<file path="src/rtl/cpu_pkg.sv">
// Shared core definitions: datapath widths and the EX/WB bundle layout
// {reg_write, data, rd} used by both the EX/WB register and the writeback stage.
package cpu_pkg;

    localparam int DATA_W   = 8;
    localparam int ADDR_W   = 3;
    localparam int NUM_REGS = 1 << ADDR_W;
    localparam int WB_BUS_W = 12;

    localparam int WE_BIT   = 11;
    localparam int DATA_MSB = 10;
    localparam int DATA_LSB = 3;
    localparam int RD_MSB   = 2;
    localparam int RD_LSB   = 0;

    typedef struct packed {
        logic              we;
        logic [DATA_W-1:0] data;
        logic [ADDR_W-1:0] rd;
    } wb_bundle_t;

    function automatic wb_bundle_t wb_unpack(input logic [WB_BUS_W-1:0] bus);
        wb_bundle_t b;
        b.we   = bus[WE_BIT];
        b.data = bus[DATA_MSB:DATA_LSB];
        b.rd   = bus[RD_MSB:RD_LSB];
        return b;
    endfunction

endpackage

</file>
<file path="src/rtl/wb_read_port.sv">
// One combinational register-file read port. With WB_BYPASS_EN defined the
// port forwards the in-flight writeback data when it targets the read address.
module wb_read_port #(
    parameter int DATA_W = 8,
    parameter int ADDR_W = 3
) (
    input  logic [(DATA_W << ADDR_W)-1:0] regs_flat,
    input  logic [ADDR_W-1:0]             addr,
`ifdef WB_BYPASS_EN
    input  logic                          wb_we,
    input  logic [ADDR_W-1:0]             wb_rd,
    input  logic [DATA_W-1:0]             wb_data,
`endif
    output logic [DATA_W-1:0]             rd_data
);

    logic [DATA_W-1:0] stored;

    assign stored = regs_flat[addr * DATA_W +: DATA_W];

`ifdef WB_BYPASS_EN
    logic hit;

    // Forwarding closes the same-cycle write/read hazard without a bubble.
    assign hit = wb_we && (wb_rd == addr);

    always_comb begin
        rd_data = stored;
        if (hit) begin
            rd_data = wb_data;
        end
    end
`else
    assign rd_data = stored;
`endif

endmodule

</file>
<file path="src/rtl/wb_reg_file.sv">
// Writeback stage + 8x8 architectural register file with two combinational
// read ports and a commit trace. Optional same-cycle forwarding: WB_BYPASS_EN.
module wb_reg_file #(
    parameter int DATA_W = 8,
    parameter int ADDR_W = 3,
    parameter int CNT_W  = 16
) (
    input  logic                         clk,
    input  logic                         reset,
    input  logic [cpu_pkg::WB_BUS_W-1:0] wb_bus,
    input  logic [ADDR_W-1:0]            rs1_addr,
    input  logic [ADDR_W-1:0]            rs2_addr,
    output logic [DATA_W-1:0]            rs1_data,
    output logic [DATA_W-1:0]            rs2_data,
    output logic                         commit_valid,
    output logic [ADDR_W-1:0]            commit_rd,
    output logic [CNT_W-1:0]             commit_count
);

    import cpu_pkg::*;

    localparam int NREG = 1 << ADDR_W;

    // There is no valid/ready handshake: every bundle with reg_write set is
    // accepted on the edge it is presented, so the stage never stalls.
    logic              wb_we;
    logic [DATA_W-1:0] wb_data;
    logic [ADDR_W-1:0] wb_rd;

    assign wb_we   = wb_bus[WE_BIT];
    assign wb_data = wb_bus[DATA_MSB:DATA_LSB];
    assign wb_rd   = wb_bus[RD_MSB:RD_LSB];

    logic [NREG-1:0][DATA_W-1:0] regs;

    // Reset wins over a simultaneous commit: the write is dropped and uncounted.
    always_ff @(posedge clk) begin
        if (!reset) begin
            regs <= '0;
        end else if (wb_we) begin
            regs[wb_rd] <= wb_data;
        end
    end

    always_ff @(posedge clk) begin
        if (!reset) begin
            commit_valid <= 1'b0;
            commit_rd    <= '0;
            commit_count <= '0;
        end else begin
            commit_valid <= wb_we;
            if (wb_we) begin
                commit_rd    <= wb_rd;
                commit_count <= commit_count + CNT_W'(1);
            end
        end
    end

    wb_read_port #(
        .DATA_W (DATA_W),
        .ADDR_W (ADDR_W)
    ) u_rs1 (
        .regs_flat (regs),
        .addr      (rs1_addr),
`ifdef WB_BYPASS_EN
        .wb_we     (wb_we),
        .wb_rd     (wb_rd),
        .wb_data   (wb_data),
`endif
        .rd_data   (rs1_data)
    );

    wb_read_port #(
        .DATA_W (DATA_W),
        .ADDR_W (ADDR_W)
    ) u_rs2 (
        .regs_flat (regs),
        .addr      (rs2_addr),
`ifdef WB_BYPASS_EN
        .wb_we     (wb_we),
        .wb_rd     (wb_rd),
        .wb_data   (wb_data),
`endif
        .rd_data   (rs2_data)
    );

endmodule

</file>
<file path="config.mk">
export PLATFORM = ihp-sg13g2
export DESIGN_NAME = wb_reg_file
export DESIGN_NICKNAME = d
export VERILOG_FILES = /design/src/rtl/cpu_pkg.sv /design/src/rtl/wb_read_port.sv /design/src/rtl/wb_reg_file.sv
export SDC_FILE = /design/constraint.sdc
export NUM_CORES = 1
export LEC_CHECK = 0
export BUFFER_PORTS_ARGS = -buffer_cell sg13g2_buf_2
export CAP_MARGIN = 20
export CELL_PAD_IN_SITES_DETAIL_PLACEMENT = 0
export CELL_PAD_IN_SITES_GLOBAL_PLACEMENT = 1
export CORE_UTILIZATION = 49
export CTS_CLUSTER_SIZE = 4
export DETAILED_ROUTE_END_ITERATION = 10
export PLACE_DENSITY = 0.91
export SLEW_MARGIN = 20
export SYNTH_ARGS = -nofsm -noshare
export SYNTH_HDL_FRONTEND = slang
export SYNTH_SLANG_ARGS = --single-unit
</file>
<file path="constraint.sdc">
create_clock -name clk -period 1.2 [get_ports clk]
set_input_delay 0 -clock clk [delete_from_list [all_inputs] [get_ports clk]]
set_output_delay 0 -clock clk [all_outputs]
set_load 0.02 [all_outputs]
</file>
# After elaboration in Yosys (flattened, before gate mapping)
# Cells that the tools add are included.
# word_totals
regBits	84
output_inout_bits	36
wordCells	20
# op_classes
addsub	1
n_lt_le_gt_ge	2
shifts	2
mux	3
n_reduce_logical	1
# ops
operator	count
64-bit by 7-bit indexed part select with 8-bit output	2
64-bit bitwise mux	1
8-bit demux with 3-bit select	1
16-bit by 1-bit adder with 16-bit output (second input constant)	1
8-bit two-way mux	1
3-bit by 4-bit less-than comparator with 1-bit output (second input constant)	1
3-bit by 1-bit >= comparator with 1-bit output (second input constant)	1
1-bit logical AND	1

# Depth between registers and ports, before layout
# Gate-level depths: netlist of the first run.
# depth
ltp_word	5
depth_mapped	7

# By module
# A second synthesis of the first run with hierarchy kept.
# hier_totals
cells_unflattened	417
area_unflattened_um2	8636.5
# by_module_without_submodules
mod	instances	cells_per_inst	area_per_inst_um2
wb_reg_file	1	359	6872.9
wb_read_port	2	29	881.8

# Least setup slack after synthesis of the first run
# OpenSTA, ideal clock, no wires.
# synth_timing
path_kind	register to register
from	register commit_count[0]
to	register commit_count[12]
setup_time_ns	0.122
arrival_ns	0.924
slack_ns	0.154
stages_incl_launch_ff	6
synth_period_minus_slack_ns	1.046
cell_sequence	dfrbpq_1 > nand4_1 > buf_4 > nor3_2 > and3_1 > mux2_1
# synth_between
elab_chain_cells	1
# synth_lines
item	line_no	source
start, declared	wb_reg_file.sv:17	output logic [CNT_W-1:0] commit_count
start signal, assigned	wb_reg_file.sv:54	commit_count <= commit_count + CNT_W'(1);
16-bit by 1-bit adder with 16-bit output	wb_reg_file.sv:54	
# Every way passes these cells.
# A chain may end at the register's enable or synchronous reset.

==> impl_results.html, run 1 <==
<table>
<tr><th>Metric</th><th>Value</th></tr>
<tr><th colspan="2">Timing</th></tr>
<tr><td>Worst Max-Slew Pin Slew</td><td>approximately 280 ps</td></tr>
<tr><td>Setup WS post-layout</td><td>between 60 and 70 ps</td></tr>
<tr><td>Post-route clock skew</td><td>4.48 ps</td></tr>
<tr><td>Unrepaired setup endpoints after global routing</td><td>false</td></tr>
<tr><td>Worst-case headroom to the max-slew limit</td><td>0.888</td></tr>
<tr><td>Final Max Slew Viols</td><td>0</td></tr>
<tr><td>Top achievable clock speed</td><td>0.883 GHz</td></tr>
<tr><td>Fraction of the cycle the final worst path needs</td><td>0.943</td></tr>
<tr><td>Total setup violations reported at the end of the flow</td><td>0</td></tr>
<tr><td>Post-route setup TNS</td><td>0 ps</td></tr>
<tr><td>Number of hold violations in the final report</td><td>0</td></tr>
<tr><td>Final worst path period need</td><td>1130 ps</td></tr>
<tr><td>Max-fanout violation count</td><td>1</td></tr>
<tr><th colspan="2">Floorplanning</th></tr>
<tr><td># rows</td><td>34</td></tr>
<tr><td>Full die area</td><td>roughly 28000 um2</td></tr>
<tr><td>Boundary pin count</td><td>between 50 and 60</td></tr>
<tr><td>DIE HEIGHT</td><td>~170 um</td></tr>
<tr><td>Well Taps</td><td>0</td></tr>
<tr><td>Core area</td><td>about 17000 um2</td></tr>
<tr><td>Starting density of the core</td><td>0.507</td></tr>
<tr><td>Overall die width</td><td>between 150 and 200 um</td></tr>
<tr><th colspan="2">GRT</th></tr>
<tr><td>Pin count of the biggest net entering global routing</td><td>17</td></tr>
<tr><td>Metal4 Usage GRT</td><td>0</td></tr>
<tr><td>Combined global-route utilization of all metal layers</td><td>0.0806</td></tr>
<tr><td>Wire length of the first global-routing pass</td><td>25.4 mm</td></tr>
<tr><td>Global-route track usage on Metal3</td><td>0.114</td></tr>
<tr><td>Via count of the first global-routing pass</td><td>~3600</td></tr>
<tr><td>Leftover overflow at the end of global routing</td><td>0</td></tr>
<tr><td>Antenna violations before repair</td><td>0</td></tr>
<tr><td>Metal2 usage in global routing</td><td>0.220</td></tr>
<tr><td>Global routing's busiest layer</td><td>Metal2</td></tr>
<tr><th colspan="2">Route</th></tr>
<tr><td>Residual DRC</td><td>0</td></tr>
<tr><td>Routed vias</td><td>roughly 3400</td></tr>
<tr><td>Wirelength, routed</td><td>about 16 mm</td></tr>
<tr><td>Number of optimization iterations in the first detailed-route pass</td><td>4</td></tr>
<tr><td>Remaining antenna violation count after routing</td><td>0</td></tr>
<tr><td>Drt first-iter violations</td><td>225</td></tr>
<tr><td>Routed wirelength normalized by instance count</td><td>27.0 um</td></tr>
<tr><td>Detailed-route vias per instance</td><td>just under 6</td></tr>
<tr><th colspan="2">Yosys</th></tr>
<tr><td>Area leader, netlist</td><td>sg13g2_dfrbpq_1</td></tr>
<tr><td>Part of the Yosys area used for sequential elements</td><td>0.479</td></tr>
<tr><td>Post-synthesis register bit count</td><td>84</td></tr>
<tr><td>Leading cell types by total area after synthesis</td><td>sg13g2_dfrbpq_1 (48%), sg13g2_mux4_1 (14%), sg13g2_mux2_1 (11%)</td></tr>
<tr><td>Unique cell type count in the Yosys netlist</td><td>26</td></tr>
<tr><td>Avg Cell Area, Syn</td><td>roughly 20 um2</td></tr>
<tr><td>Yosys synthesis warning count</td><td>1</td></tr>
<tr><td>Portion of synthesized cell area occupied by the leading cell type</td><td>0.479</td></tr>
<tr><td>Post-Synthesis Cells</td><td>418</td></tr>
<tr><td>Synth Cell Area</td><td>roughly 8600 um2</td></tr>
<tr><th colspan="2">CTS</th></tr>
<tr><td>Clock tree buffer depth</td><td>2</td></tr>
<tr><td>Depth of the CTS H-tree</td><td>4</td></tr>
<tr><td>Worst skew pair latency</td><td>between 300 and 400 ps</td></tr>
<tr><td>Sink count of the clock tree</td><td>between 80 and 90</td></tr>
<tr><td>CTS tree</td><td>done</td></tr>
<tr><td>Clock-pin slew of the registers on the worst-case setup and hold paths</td><td>30 ps</td></tr>
<tr><td>Clock buffer count from CTS</td><td>17</td></tr>
<tr><td>Clock tree root buffer cell</td><td>sg13g2_buf_4</td></tr>
<tr><td>Number of instances resized during post-cts repair</td><td>0</td></tr>
<tr><th colspan="2">Setup path</th></tr>
<tr><td>Worst Path Required</td><td>approximately 1400 ps</td></tr>
<tr><td>Endpoint class of the critical path</td><td>flip-flop</td></tr>
<tr><td>Highest net fanout along the worst path</td><td>7</td></tr>
<tr><td>Startpoint kind of the worst setup timing path</td><td>primary input</td></tr>
<tr><td>Arrival @ worst endpoint</td><td>~1400 ps</td></tr>
<tr><td>Critical path class</td><td>primary input to flip-flop</td></tr>
<tr><th colspan="2">Layout</th></tr>
<tr><td>Utilization after layout</td><td>0.605</td></tr>
<tr><td>Total Nets Final</td><td>a little over 600</td></tr>
<tr><td>Area added between synthesis and finish</td><td>19.4%</td></tr>
<tr><td>Antenna diode count</td><td>0</td></tr>
<tr><td>Proportion of layout cells with a drive suffix above 1</td><td>0.151</td></tr>
<tr><td>Top library cells by usage in the layout, fill and taps aside</td><td>sg13g2_dfrbpq_1 (84), sg13g2_tiehi (84), sg13g2_buf_2 (64)</td></tr>
<tr><th colspan="2">Pwr</th></tr>
<tr><td>Leakage power of the design</td><td>480 nW</td></tr>
<tr><td>Pwr per Cell Area</td><td>between 600 and 700 nW/um2</td></tr>
<tr><td>Max rail drop VDD</td><td>between 0.005 and 0.006 V</td></tr>
<tr><th colspan="2">Hold path</th></tr>
<tr><td>Type of the tightest min-delay check</td><td>primary input to flip-flop</td></tr>
<tr><th colspan="2">Placed design</th></tr>
<tr><td>Post-placement setup slack</td><td>~110 ps</td></tr>
<tr><td>Count of input and output buffers</td><td>55</td></tr>
<tr><td>Post-DP HPWL</td><td>~12 mm</td></tr>
<tr><td>Final Wtd Congestion</td><td>slightly above 0.5</td></tr>
<tr><th colspan="2">Job</th></tr>
<tr><td>Count of max-cap constraint violations</td><td>0</td></tr>
<tr><th colspan="2">Run status</th></tr>
<tr><td>Violated checks</td><td>max-fanout violations</td></tr>
<tr><td>Status</td><td>complete, but fails checks</td></tr>
</table>
## cell type report
class / instances / area (um2)
fill: 830 / 6700
sequential: 84 / 4120
multi-input combinational: 283 / 3980
timing repair buffer: 108 / 1060
tie: 84 / 610
clock buffer: 17 / 392
clock inverter: 12 / 65.3
inverter: 8 / 43.5
## registers in the layout (all words and copies together), names as in the netlist
name and flops:
regs 64, commit_valid 1, commit_rd 3, commit_count 16
## kinds of logic after synthesis
logic type / synth area share
AND/OR/NAND/NOR: 0.156
flip-flops: 0.479
multiplexers: 0.247
buffers and inverters: 0.0576
AO/OA/AOI/OAI: 0.0380
XOR/XNOR: 0.0219
other: 0.000844
## report_power, final
group          switching (mW)  total [mW]  internal [mW]
registers              0.0285        3.88           3.85
clock network           0.769        1.81           1.04
logic                   0.230       0.500          0.270
total                    1.03        6.19           5.16
## layer usage
layer	vias up	part of all wire	wire length (um)
Metal1	1810	-	-
Metal2	1583	0.58	9360
Metal3	47	0.40	6480
Metal4	0	0.015	236
Metal5	-	0	0
## what timing repair did
item	4_1_cts	5_1_grt
setup buffers	0	0
endpoints found under the hold margin	71	0
endpoints found under the setup margin	0	0
hold buffers	15	0
## critical path, stage by stage
cell and delay, ps:
sg13g2_dlygate4sd3_1 350, sg13g2_buf_2 110, sg13g2_buf_1 130, sg13g2_nand4_1 120
sg13g2_buf_1 160, sg13g2_nor3_2 160, sg13g2_and3_1 160, sg13g2_mux2_1 150
## per-stage QoR
step / cells / cell area, um2 / power [mW] / hold WS, ps
after floorplan: 501 / 9200 / 4.28 / 154
after detailed placement: 552 / 9560 / 4.39 / 226
after global routing: 596 / 10300 / 6.39 / 248
final: 596 / 10300 / 6.19 / 270
after global placement: 552 / 9560 / 4.38 / 218
after CTS: 596 / 10300 / 6.22 / 256
## synthesized netlist by cell type
library cell	count
sg13g2_a21oi_1	36
sg13g2_and2_1	35
sg13g2_and3_1	2
sg13g2_buf_1	23
sg13g2_buf_2	5
sg13g2_buf_4	10
sg13g2_buf_8	4
sg13g2_dfrbpq_1	84
sg13g2_inv_1	8
sg13g2_mux2_1	50
sg13g2_mux4_1	32
sg13g2_nand2_1	39
sg13g2_nand2_2	1
sg13g2_nand2b_1	28
sg13g2_nand3_1	14
sg13g2_nand4_1	5
sg13g2_nor2_1	17
sg13g2_nor2_2	1
sg13g2_nor2b_2	1
sg13g2_nor3_1	3
sg13g2_nor3_2	3
sg13g2_nor4_1	2
sg13g2_nor4_2	1
sg13g2_tiehi	1
sg13g2_xnor2_1	11
sg13g2_xor2_1	2
## final timing paths
path | startpoint | end | slack [ps] | cells after the start
max | wb_bus[11] | commit_count[12]$_SDFFE_PN0P_ | 70 | 8
min | wb_bus[7] | regs[28]$_SDFFE_PN0P_ | 270 | 4
max reg2reg | commit_count[0]$_SDFFE_PN0P_ | commit_count[12]$_SDFFE_PN0P_ | 80 | 5
min reg2reg | regs[0]$_SDFFE_PN0P_ | regs[0]$_SDFFE_PN0P_ | 310 | 2
Power figures use the tool's default switching activity.
==> inputs of run 2 (changes only) <==
Settings changed: CORE_UTILIZATION 49 to 44, PLACE_DENSITY 0.91 to default, PLACE_DENSITY_LB_ADDON from default to 0.1, SETUP_SLACK_MARGIN from default to 0.15.
Clock period 1.2 ns to 1 ns, I/O delays scaled along.
==> impl_results.html, run 2 (synthesized netlist as in run 1, its figures left out) <==
<table>
<tr><th>Metric</th><th>Value</th></tr>
<tr><th colspan="2">Run status</th></tr>
<tr><td>Status</td><td>complete, but fails checks</td></tr>
<tr><td>Violated checks</td><td>max-fanout violations</td></tr>
<tr><th colspan="2">Setup path</th></tr>
<tr><td>CP max stage delay</td><td>180 ps</td></tr>
<tr><td>Highest net fanout along the worst path</td><td>4</td></tr>
<tr><td>Endpoint class of the critical path</td><td>flip-flop</td></tr>
<tr><td>Arrival @ worst endpoint</td><td>1160 ps</td></tr>
<tr><td>Critical path, cell by cell</td><td>nand4_1 &gt; buf_4 &gt; buf_16 &gt; buf_2 &gt; nor3_2 &gt; xnor2_1 &gt; nor2_1</td></tr>
<tr><td>Number of buffers and inverters on the critical path</td><td>3</td></tr>
<tr><td>Critical path class</td><td>flip-flop to flip-flop</td></tr>
<tr><td>Startpoint kind of the worst setup timing path</td><td>flip-flop</td></tr>
<tr><td>Category of cells accounting for the largest share of critical-path delay</td><td>buffers and inverters</td></tr>
<tr><td>Worst Path Required</td><td>1170 ps</td></tr>
<tr><td>Slowest stage cell, crit path</td><td>sg13g2_dfrbpq_2</td></tr>
<tr><th colspan="2">Floorplanning</th></tr>
<tr><td># rows</td><td>36</td></tr>
<tr><td>Starting density of the core</td><td>0.454</td></tr>
<tr><td>Full die area</td><td>between 30000 and 40000 um2</td></tr>
<tr><td>Well Taps</td><td>0</td></tr>
<tr><td>Overall die width</td><td>roughly 170 um</td></tr>
<tr><td>Core area</td><td>18900 um2</td></tr>
<tr><td>DIE HEIGHT</td><td>roughly 170 um</td></tr>
<tr><td>Boundary pin count</td><td>56</td></tr>
<tr><th colspan="2">Route</th></tr>
<tr><td>Routed wirelength normalized by instance count</td><td>about 26 um</td></tr>
<tr><td>Residual DRC</td><td>0</td></tr>
<tr><td>Drt first-iter violations</td><td>about 170</td></tr>
<tr><td>Detailed-route vias per instance</td><td>between 5 and 6</td></tr>
<tr><td>Remaining antenna violation count after routing</td><td>0</td></tr>
<tr><td>Wirelength, routed</td><td>between 15 and 20 mm</td></tr>
<tr><td>Routed vias</td><td>3478</td></tr>
<tr><td>Number of optimization iterations in the first detailed-route pass</td><td>4</td></tr>
<tr><th colspan="2">Layout</th></tr>
<tr><td>Area added between synthesis and finish</td><td>30.7%</td></tr>
<tr><td>Proportion of layout cells with a drive suffix above 1</td><td>0.239</td></tr>
<tr><td>Sequential cell area</td><td>4180 um2</td></tr>
<tr><td>Top library cells by usage in the layout, fill and taps aside</td><td>sg13g2_tiehi (84), sg13g2_buf_2 (53), sg13g2_mux2_1 (47)</td></tr>
<tr><td>Count of filler cells inserted in the layout</td><td>just under 1000</td></tr>
<tr><td>Antenna diode count</td><td>0</td></tr>
<tr><td>Registers with the highest flip-flop counts</td><td>regs: 64 flops, commit_count: 16 flops, commit_rd: 3 flops</td></tr>
<tr><td>Most common cell after layout, fill and taps aside</td><td>sg13g2_tiehi</td></tr>
<tr><td>Final standard cell area without fillers</td><td>around 11000 um2</td></tr>
<tr><td>Register with the most flip-flops</td><td>regs</td></tr>
<tr><td>Largest register FFs</td><td>64</td></tr>
<tr><td>Area used by multi-input combinational logic</td><td>4030 um2</td></tr>
<tr><td>Total Nets Final</td><td>631</td></tr>
<tr><th colspan="2">CTS</th></tr>
<tr><td>Clock buffer count from CTS</td><td>17</td></tr>
<tr><td>Depth of the CTS H-tree</td><td>4</td></tr>
<tr><td>Clock tree buffer depth</td><td>2</td></tr>
<tr><td>Clock-pin slew of the registers on the worst-case setup and hold paths</td><td>30 ps</td></tr>
<tr><td>Clock tree root buffer cell</td><td>sg13g2_buf_8</td></tr>
<tr><td>CTS tree</td><td>done</td></tr>
<tr><td>Worst skew pair latency</td><td>~290 ps</td></tr>
<tr><td>Sink count of the clock tree</td><td>84</td></tr>
<tr><th colspan="2">Hold path</th></tr>
<tr><td>Type of the tightest min-delay check</td><td>primary input to flip-flop</td></tr>
<tr><th colspan="2">Placed design</th></tr>
<tr><td>Cell area reported after detailed placement</td><td>between 9000 and 10000 um2</td></tr>
<tr><td>Post-placement setup slack</td><td>-15.5 ps</td></tr>
<tr><td>Final Wtd Congestion</td><td>0.496</td></tr>
<tr><td>Post-DP HPWL</td><td>roughly 12 mm</td></tr>
<tr><td>Count of input and output buffers</td><td>55</td></tr>
<tr><th colspan="2">Pwr</th></tr>
<tr><td>Pwr per Cell Area</td><td>between 700 and 800 nW/um2</td></tr>
<tr><td>Leakage power of the design</td><td>about 560 nW</td></tr>
<tr><td>Power, Total</td><td>around 9 mW</td></tr>
<tr><td>Max rail drop VDD</td><td>around 0.017 V</td></tr>
<tr><th colspan="2">Timing</th></tr>
<tr><td>Post-route clock skew</td><td>2.70 ps</td></tr>
<tr><td>Top achievable clock speed</td><td>a little over 1 GHz</td></tr>
<tr><td>Worst-case headroom to the max-slew limit</td><td>0.915</td></tr>
<tr><td>Max-fanout violation count</td><td>1</td></tr>
<tr><td>Final Max Slew Viols</td><td>0</td></tr>
<tr><td>Fraction of the cycle the final worst path needs</td><td>0.981</td></tr>
<tr><td>Post-route worst hold slack</td><td>13.4 ps</td></tr>
<tr><td>Total setup violations reported at the end of the flow</td><td>0</td></tr>
<tr><td>Unrepaired setup endpoints after global routing</td><td>true</td></tr>
<tr><td>Setup WS post-layout</td><td>around 19 ps</td></tr>
<tr><td>Final worst path period need</td><td>between 900 and 1000 ps</td></tr>
<tr><td>Number of hold violations in the final report</td><td>0</td></tr>
<tr><td>Worst Max-Slew Pin Slew</td><td>between 200 and 250 ps</td></tr>
<tr><th colspan="2">GRT</th></tr>
<tr><td>Via count of the first global-routing pass</td><td>about 3800</td></tr>
<tr><td>Leftover overflow at the end of global routing</td><td>0</td></tr>
<tr><td>Wire length of the first global-routing pass</td><td>about 26 mm</td></tr>
<tr><td>Antenna violations before repair</td><td>0</td></tr>
<tr><td>Pin count of the biggest net entering global routing</td><td>17</td></tr>
<tr><td>Combined global-route utilization of all metal layers</td><td>0.0756</td></tr>
<tr><th colspan="2">Job</th></tr>
<tr><td>Count of max-cap constraint violations</td><td>0</td></tr>
</table>
## run 2: changes by cell type in the layout (fill, tap and decap cells not counted), sizes merged
cell         previous run  this run
dlygate4sd3            15        13
buf                   110       140
## run 2: area by class of cell
class,instances,share of cell area
clock buffer,20,0.0686
clock inverter,12,0.00581
inverter,8,0.00387
multi-input combinational,283,0.358
sequential,84,0.372
tie,84,0.0542
timing repair buffer,133,0.137
## run 2: path summary, 6_finish.rpt
kind | startpoint | endpoint | slack (ps) | cells after the start
hold / removal | wb_bus[11] | commit_count[2]$_SDFFE_PN0P_ | 10 | 4
hold reg to reg | commit_rd[1]$_SDFFE_PN0P_ | commit_rd[1]$_SDFFE_PN0P_ | 300 | 2
setup / recovery | commit_count[2]$_SDFFE_PN0P_ | commit_count[7]$_SDFFE_PN0P_ | 20 | 7
setup reg to reg | commit_count[2]$_SDFFE_PN0P_ | commit_count[7]$_SDFFE_PN0P_ | 20 | 7
## run 2: routing by layer
layer	wire (um)	up-vias	GRT usage
Metal1	-	1868	-
Metal2	9180	1578	0.194
Metal3	7070	32	0.117
Metal4	196	0	0.000148
Metal5	0	-	0
## run 2: where the power goes
part	internal (mW)	switching (mW)
clock network	2.46	1.15
logic	0.354	0.286
registers	4.65	0.0295
total	7.47	1.47
## run 2: tightest hold or removal path, cell delays in order
cell and delay [ps]:
sg13g2_buf_2 100, sg13g2_nand3_1 60, sg13g2_xor2_1 80, sg13g2_nor2_1 40
## run 2: through the flow
stage / util / setup TNS [ps] / cells
6_report: 0.593 / 0 / 624
5_1_grt: 0.593 / -108 / 624
4_1_cts: 0.579 / 0 / 613
3_5_place_dp: 0.513 / -16.8 / 563
3_3_place_gp: 0.513 / -10.4 / 563
2_1_floorplan: - / 0 / 501
## run 2: what timing repair did
action,in CTS,in global routing
pin swaps,5,9
setup buffers,5,11
gates cloned,0,0
hold endpoints to repair,38,0
setup endpoints to repair,29,29
hold buffers,13,0
resized for setup,36,22
==> inputs of run 3 (changes only) <==
Clock period 1 ns to 0.9 ns, I/O delays scaled along.
==> impl_results.html, run 3 (synthesized netlist as in run 1, its figures left out) <==
<table>
<tr><th>Metric</th><th>Value</th></tr>
<tr><th colspan="2">Pwr</th></tr>
<tr><td>Switching power share of the total</td><td>0.162</td></tr>
<tr><td>Sequential fraction of design power</td><td>0.524</td></tr>
<tr><td>Share of power burned in combinational logic</td><td>0.075</td></tr>
<tr><td>Power, Total</td><td>between 9 and 10 mW</td></tr>
<tr><td>Clk network pwr share</td><td>0.401</td></tr>
<tr><td>Leakage power of the design</td><td>553 nW</td></tr>
<tr><td>Pwr per Cell Area</td><td>868 nW/um2</td></tr>
<tr><td>Max rail drop VDD</td><td>around 0.0065 V</td></tr>
<tr><td>Net switching power figure</td><td>roughly 1.6 mW</td></tr>
<tr><td>Internal power summed over all cells</td><td>about 8.3 mW</td></tr>
<tr><th colspan="2">Floorplanning</th></tr>
<tr><td>Well Taps</td><td>0</td></tr>
<tr><td>Full die area</td><td>just over 30000 um2</td></tr>
<tr><td>Core area</td><td>approximately 19000 um2</td></tr>
<tr><td>Starting density of the core</td><td>0.454</td></tr>
<tr><td>DIE HEIGHT</td><td>175 um</td></tr>
<tr><td># rows</td><td>36</td></tr>
<tr><td>Boundary pin count</td><td>56</td></tr>
<tr><td>Overall die width</td><td>175 um</td></tr>
<tr><th colspan="2">Timing</th></tr>
<tr><td>Max-fanout violation count</td><td>1</td></tr>
<tr><td>Top achievable clock speed</td><td>approximately 1.0 GHz</td></tr>
<tr><td>Worst Max-Slew Pin Slew</td><td>roughly 180 ps</td></tr>
<tr><td>Post-route clock skew</td><td>between 2 and 3 ps</td></tr>
<tr><td>Total setup violations reported at the end of the flow</td><td>20</td></tr>
<tr><td>Post-route setup TNS</td><td>-437 ps</td></tr>
<tr><td>Final Max Slew Viols</td><td>0</td></tr>
<tr><td>Worst-case headroom to the max-slew limit</td><td>0.928</td></tr>
<tr><td>Unrepaired setup endpoints after global routing</td><td>true</td></tr>
<tr><td>Setup WS post-layout</td><td>-53.0 ps</td></tr>
<tr><td>Final worst path period need</td><td>approximately 950 ps</td></tr>
<tr><td>Number of hold violations in the final report</td><td>0</td></tr>
<tr><td>Fraction of the cycle the final worst path needs</td><td>1.06</td></tr>
<tr><th colspan="2">GRT</th></tr>
<tr><td>Leftover overflow at the end of global routing</td><td>0</td></tr>
<tr><td>Combined global-route utilization of all metal layers</td><td>0.0755</td></tr>
<tr><td>Wire length of the first global-routing pass</td><td>25.8 mm</td></tr>
<tr><td>Antenna violations before repair</td><td>0</td></tr>
<tr><td>Pin count of the biggest net entering global routing</td><td>17</td></tr>
<tr><td>Via count of the first global-routing pass</td><td>approximately 3700</td></tr>
<tr><th colspan="2">CTS</th></tr>
<tr><td>CTS tree</td><td>done</td></tr>
<tr><td>Clock tree root buffer cell</td><td>sg13g2_buf_8</td></tr>
<tr><td>Clock tree buffer depth</td><td>2</td></tr>
<tr><td>Worst skew pair latency</td><td>around 290 ps</td></tr>
<tr><td>Clock-pin slew of the registers on the worst-case setup and hold paths</td><td>30 ps</td></tr>
<tr><td>Sink count of the clock tree</td><td>84</td></tr>
<tr><td>Clock buffer count from CTS</td><td>17</td></tr>
<tr><td>Depth of the CTS H-tree</td><td>4</td></tr>
<tr><th colspan="2">Setup path</th></tr>
<tr><td>Highest net fanout along the worst path</td><td>5</td></tr>
<tr><td>Arrival @ worst endpoint</td><td>around 1100 ps</td></tr>
<tr><td>Worst Path Required</td><td>around 1100 ps</td></tr>
<tr><td>Critical path class</td><td>flip-flop to flip-flop</td></tr>
<tr><td>Startpoint kind of the worst setup timing path</td><td>flip-flop</td></tr>
<tr><td>Endpoint class of the critical path</td><td>flip-flop</td></tr>
<tr><th colspan="2">Layout</th></tr>
<tr><td>Most common cell after layout, fill and taps aside</td><td>sg13g2_tiehi</td></tr>
<tr><td>Top library cells by usage in the layout, fill and taps aside</td><td>sg13g2_tiehi (84), sg13g2_buf_2 (58), sg13g2_dfrbpq_2 (48)</td></tr>
<tr><td>Total Nets Final</td><td>640</td></tr>
<tr><td>Register with the most flip-flops</td><td>regs</td></tr>
<tr><td>Proportion of layout cells with a drive suffix above 1</td><td>0.272</td></tr>
<tr><td>Area added between synthesis and finish</td><td>33.0%</td></tr>
<tr><td>Largest register FFs</td><td>64</td></tr>
<tr><td>Registers with the highest flip-flop counts</td><td>regs: 64 flops, commit_count: 16 flops, commit_rd: 3 flops</td></tr>
<tr><td>Antenna diode count</td><td>0</td></tr>
<tr><td>Non-Filler Instances</td><td>~630</td></tr>
<tr><th colspan="2">Placed design</th></tr>
<tr><td>Final Wtd Congestion</td><td>between 0.4 and 0.5</td></tr>
<tr><td>Total placed cells including tap cells</td><td>approximately 580</td></tr>
<tr><td>Count of input and output buffers</td><td>55</td></tr>
<tr><td>Post-DP HPWL</td><td>between 10 and 15 mm</td></tr>
<tr><th colspan="2">Route</th></tr>
<tr><td>Detailed-route vias per instance</td><td>between 5 and 6</td></tr>
<tr><td>Drt first-iter violations</td><td>approximately 130</td></tr>
<tr><td>Wirelength, routed</td><td>roughly 17 mm</td></tr>
<tr><td>Routed vias</td><td>between 3000 and 4000</td></tr>
<tr><td>Number of optimization iterations in the first detailed-route pass</td><td>4</td></tr>
<tr><td>Routed wirelength normalized by instance count</td><td>about 26 um</td></tr>
<tr><td>Length of routed Metal4 wiring</td><td>approximately 130 um</td></tr>
<tr><td>Metal2 routed wirelength after detailed routing</td><td>a little under 10 mm</td></tr>
<tr><td>Remaining antenna violation count after routing</td><td>0</td></tr>
<tr><td>Residual DRC</td><td>0</td></tr>
<tr><td>Metal3 routed wirelength</td><td>a little under 7 mm</td></tr>
<tr><th colspan="2">Run status</th></tr>
<tr><td>Status</td><td>complete, but fails checks</td></tr>
<tr><td>Violated checks</td><td>max-fanout violations, negative setup slack</td></tr>
<tr><th colspan="2">Hold path</th></tr>
<tr><td>Type of the tightest min-delay check</td><td>primary input to flip-flop</td></tr>
<tr><th colspan="2">Job</th></tr>
<tr><td>Count of max-cap constraint violations</td><td>0</td></tr>
</table>
run 3: layout make-up:
cell class,count,area (um2)
Tie cell,84,610
Fill cell,966,7500
Clock inverter,12,65.3
Inverter,8,43.5
Multi-Input combinational cell,283,4030
Sequential cell,84,4200
Clock buffer,20,771
Timing Repair Buffer,142,1720
run 3: what timing repair did:
action | CTS | global route
resized for setup | 39 | 33
hold buffers | 12 | 0
hold endpoints to repair | 36 | 0
setup buffers | 10 | 4
setup endpoints to repair | 29 | 36
pin swaps | 6 | 5
run 3: metrics by stage:
step / hold slack, ps / setup slack (ps) / instance area, um2 / utilization
floorplan: 154 / -99.3 / 9260 / -
global placement: 216 / -49.7 / 9930 / 0.524
detailed placement: 219 / -65.4 / 9930 / 0.524
CTS: 1.08 / -67.5 / 11200 / 0.593
global route: 17.1 / -137 / 11400 / 0.604
finish: 7.74 / -53.0 / 11400 / 0.604
run 3: worst paths after layout:
check / startpoint / to / slack (ps) / cells after the start
setup / recovery: commit_count[2]$_SDFFE_PN0P_ / commit_count[15]$_SDFFE_PN0P_ / -50 / 5
hold / removal: reset / commit_count[11]$_SDFFE_PN0P_ / 8 / 3
setup reg to reg: commit_count[2]$_SDFFE_PN0P_ / commit_count[15]$_SDFFE_PN0P_ / -50 / 5
hold reg to reg: commit_rd[2]$_SDFFE_PN0P_ / commit_rd[2]$_SDFFE_PN0P_ / 310 / 2
run 3: per-layer routing:
metal / up-vias / part of all wire / global-route usage
Metal1: 1887 / - / -
Metal2: 1496 / 0.58 / 0.200
Metal3: 33 / 0.41 / 0.112
Metal4: 0 / 0.0080 / 0
Metal5: - / 0 / 0
run 3: critical path: stages, from the launching register on:
cell and delay (ps):
sg13g2_dfrbpq_2 180, sg13g2_nand4_1 130, sg13g2_buf_4 130, sg13g2_nor4_2 180
sg13g2_a21oi_1 110, sg13g2_nand2b_1 90
run 3: power by group through the flow:
stage / logic (mW) / registers [mW] / clock network [mW]
after global placement: 0.652 / 5.23 / 0
after detailed placement: 0.658 / 5.23 / 0
after global routing: 0.801 / 5.21 / 4.20
final: 0.748 / 5.20 / 3.98
after floorplan: 0.483 / 5.23 / 0
after CTS: 0.721 / 5.19 / 4.06
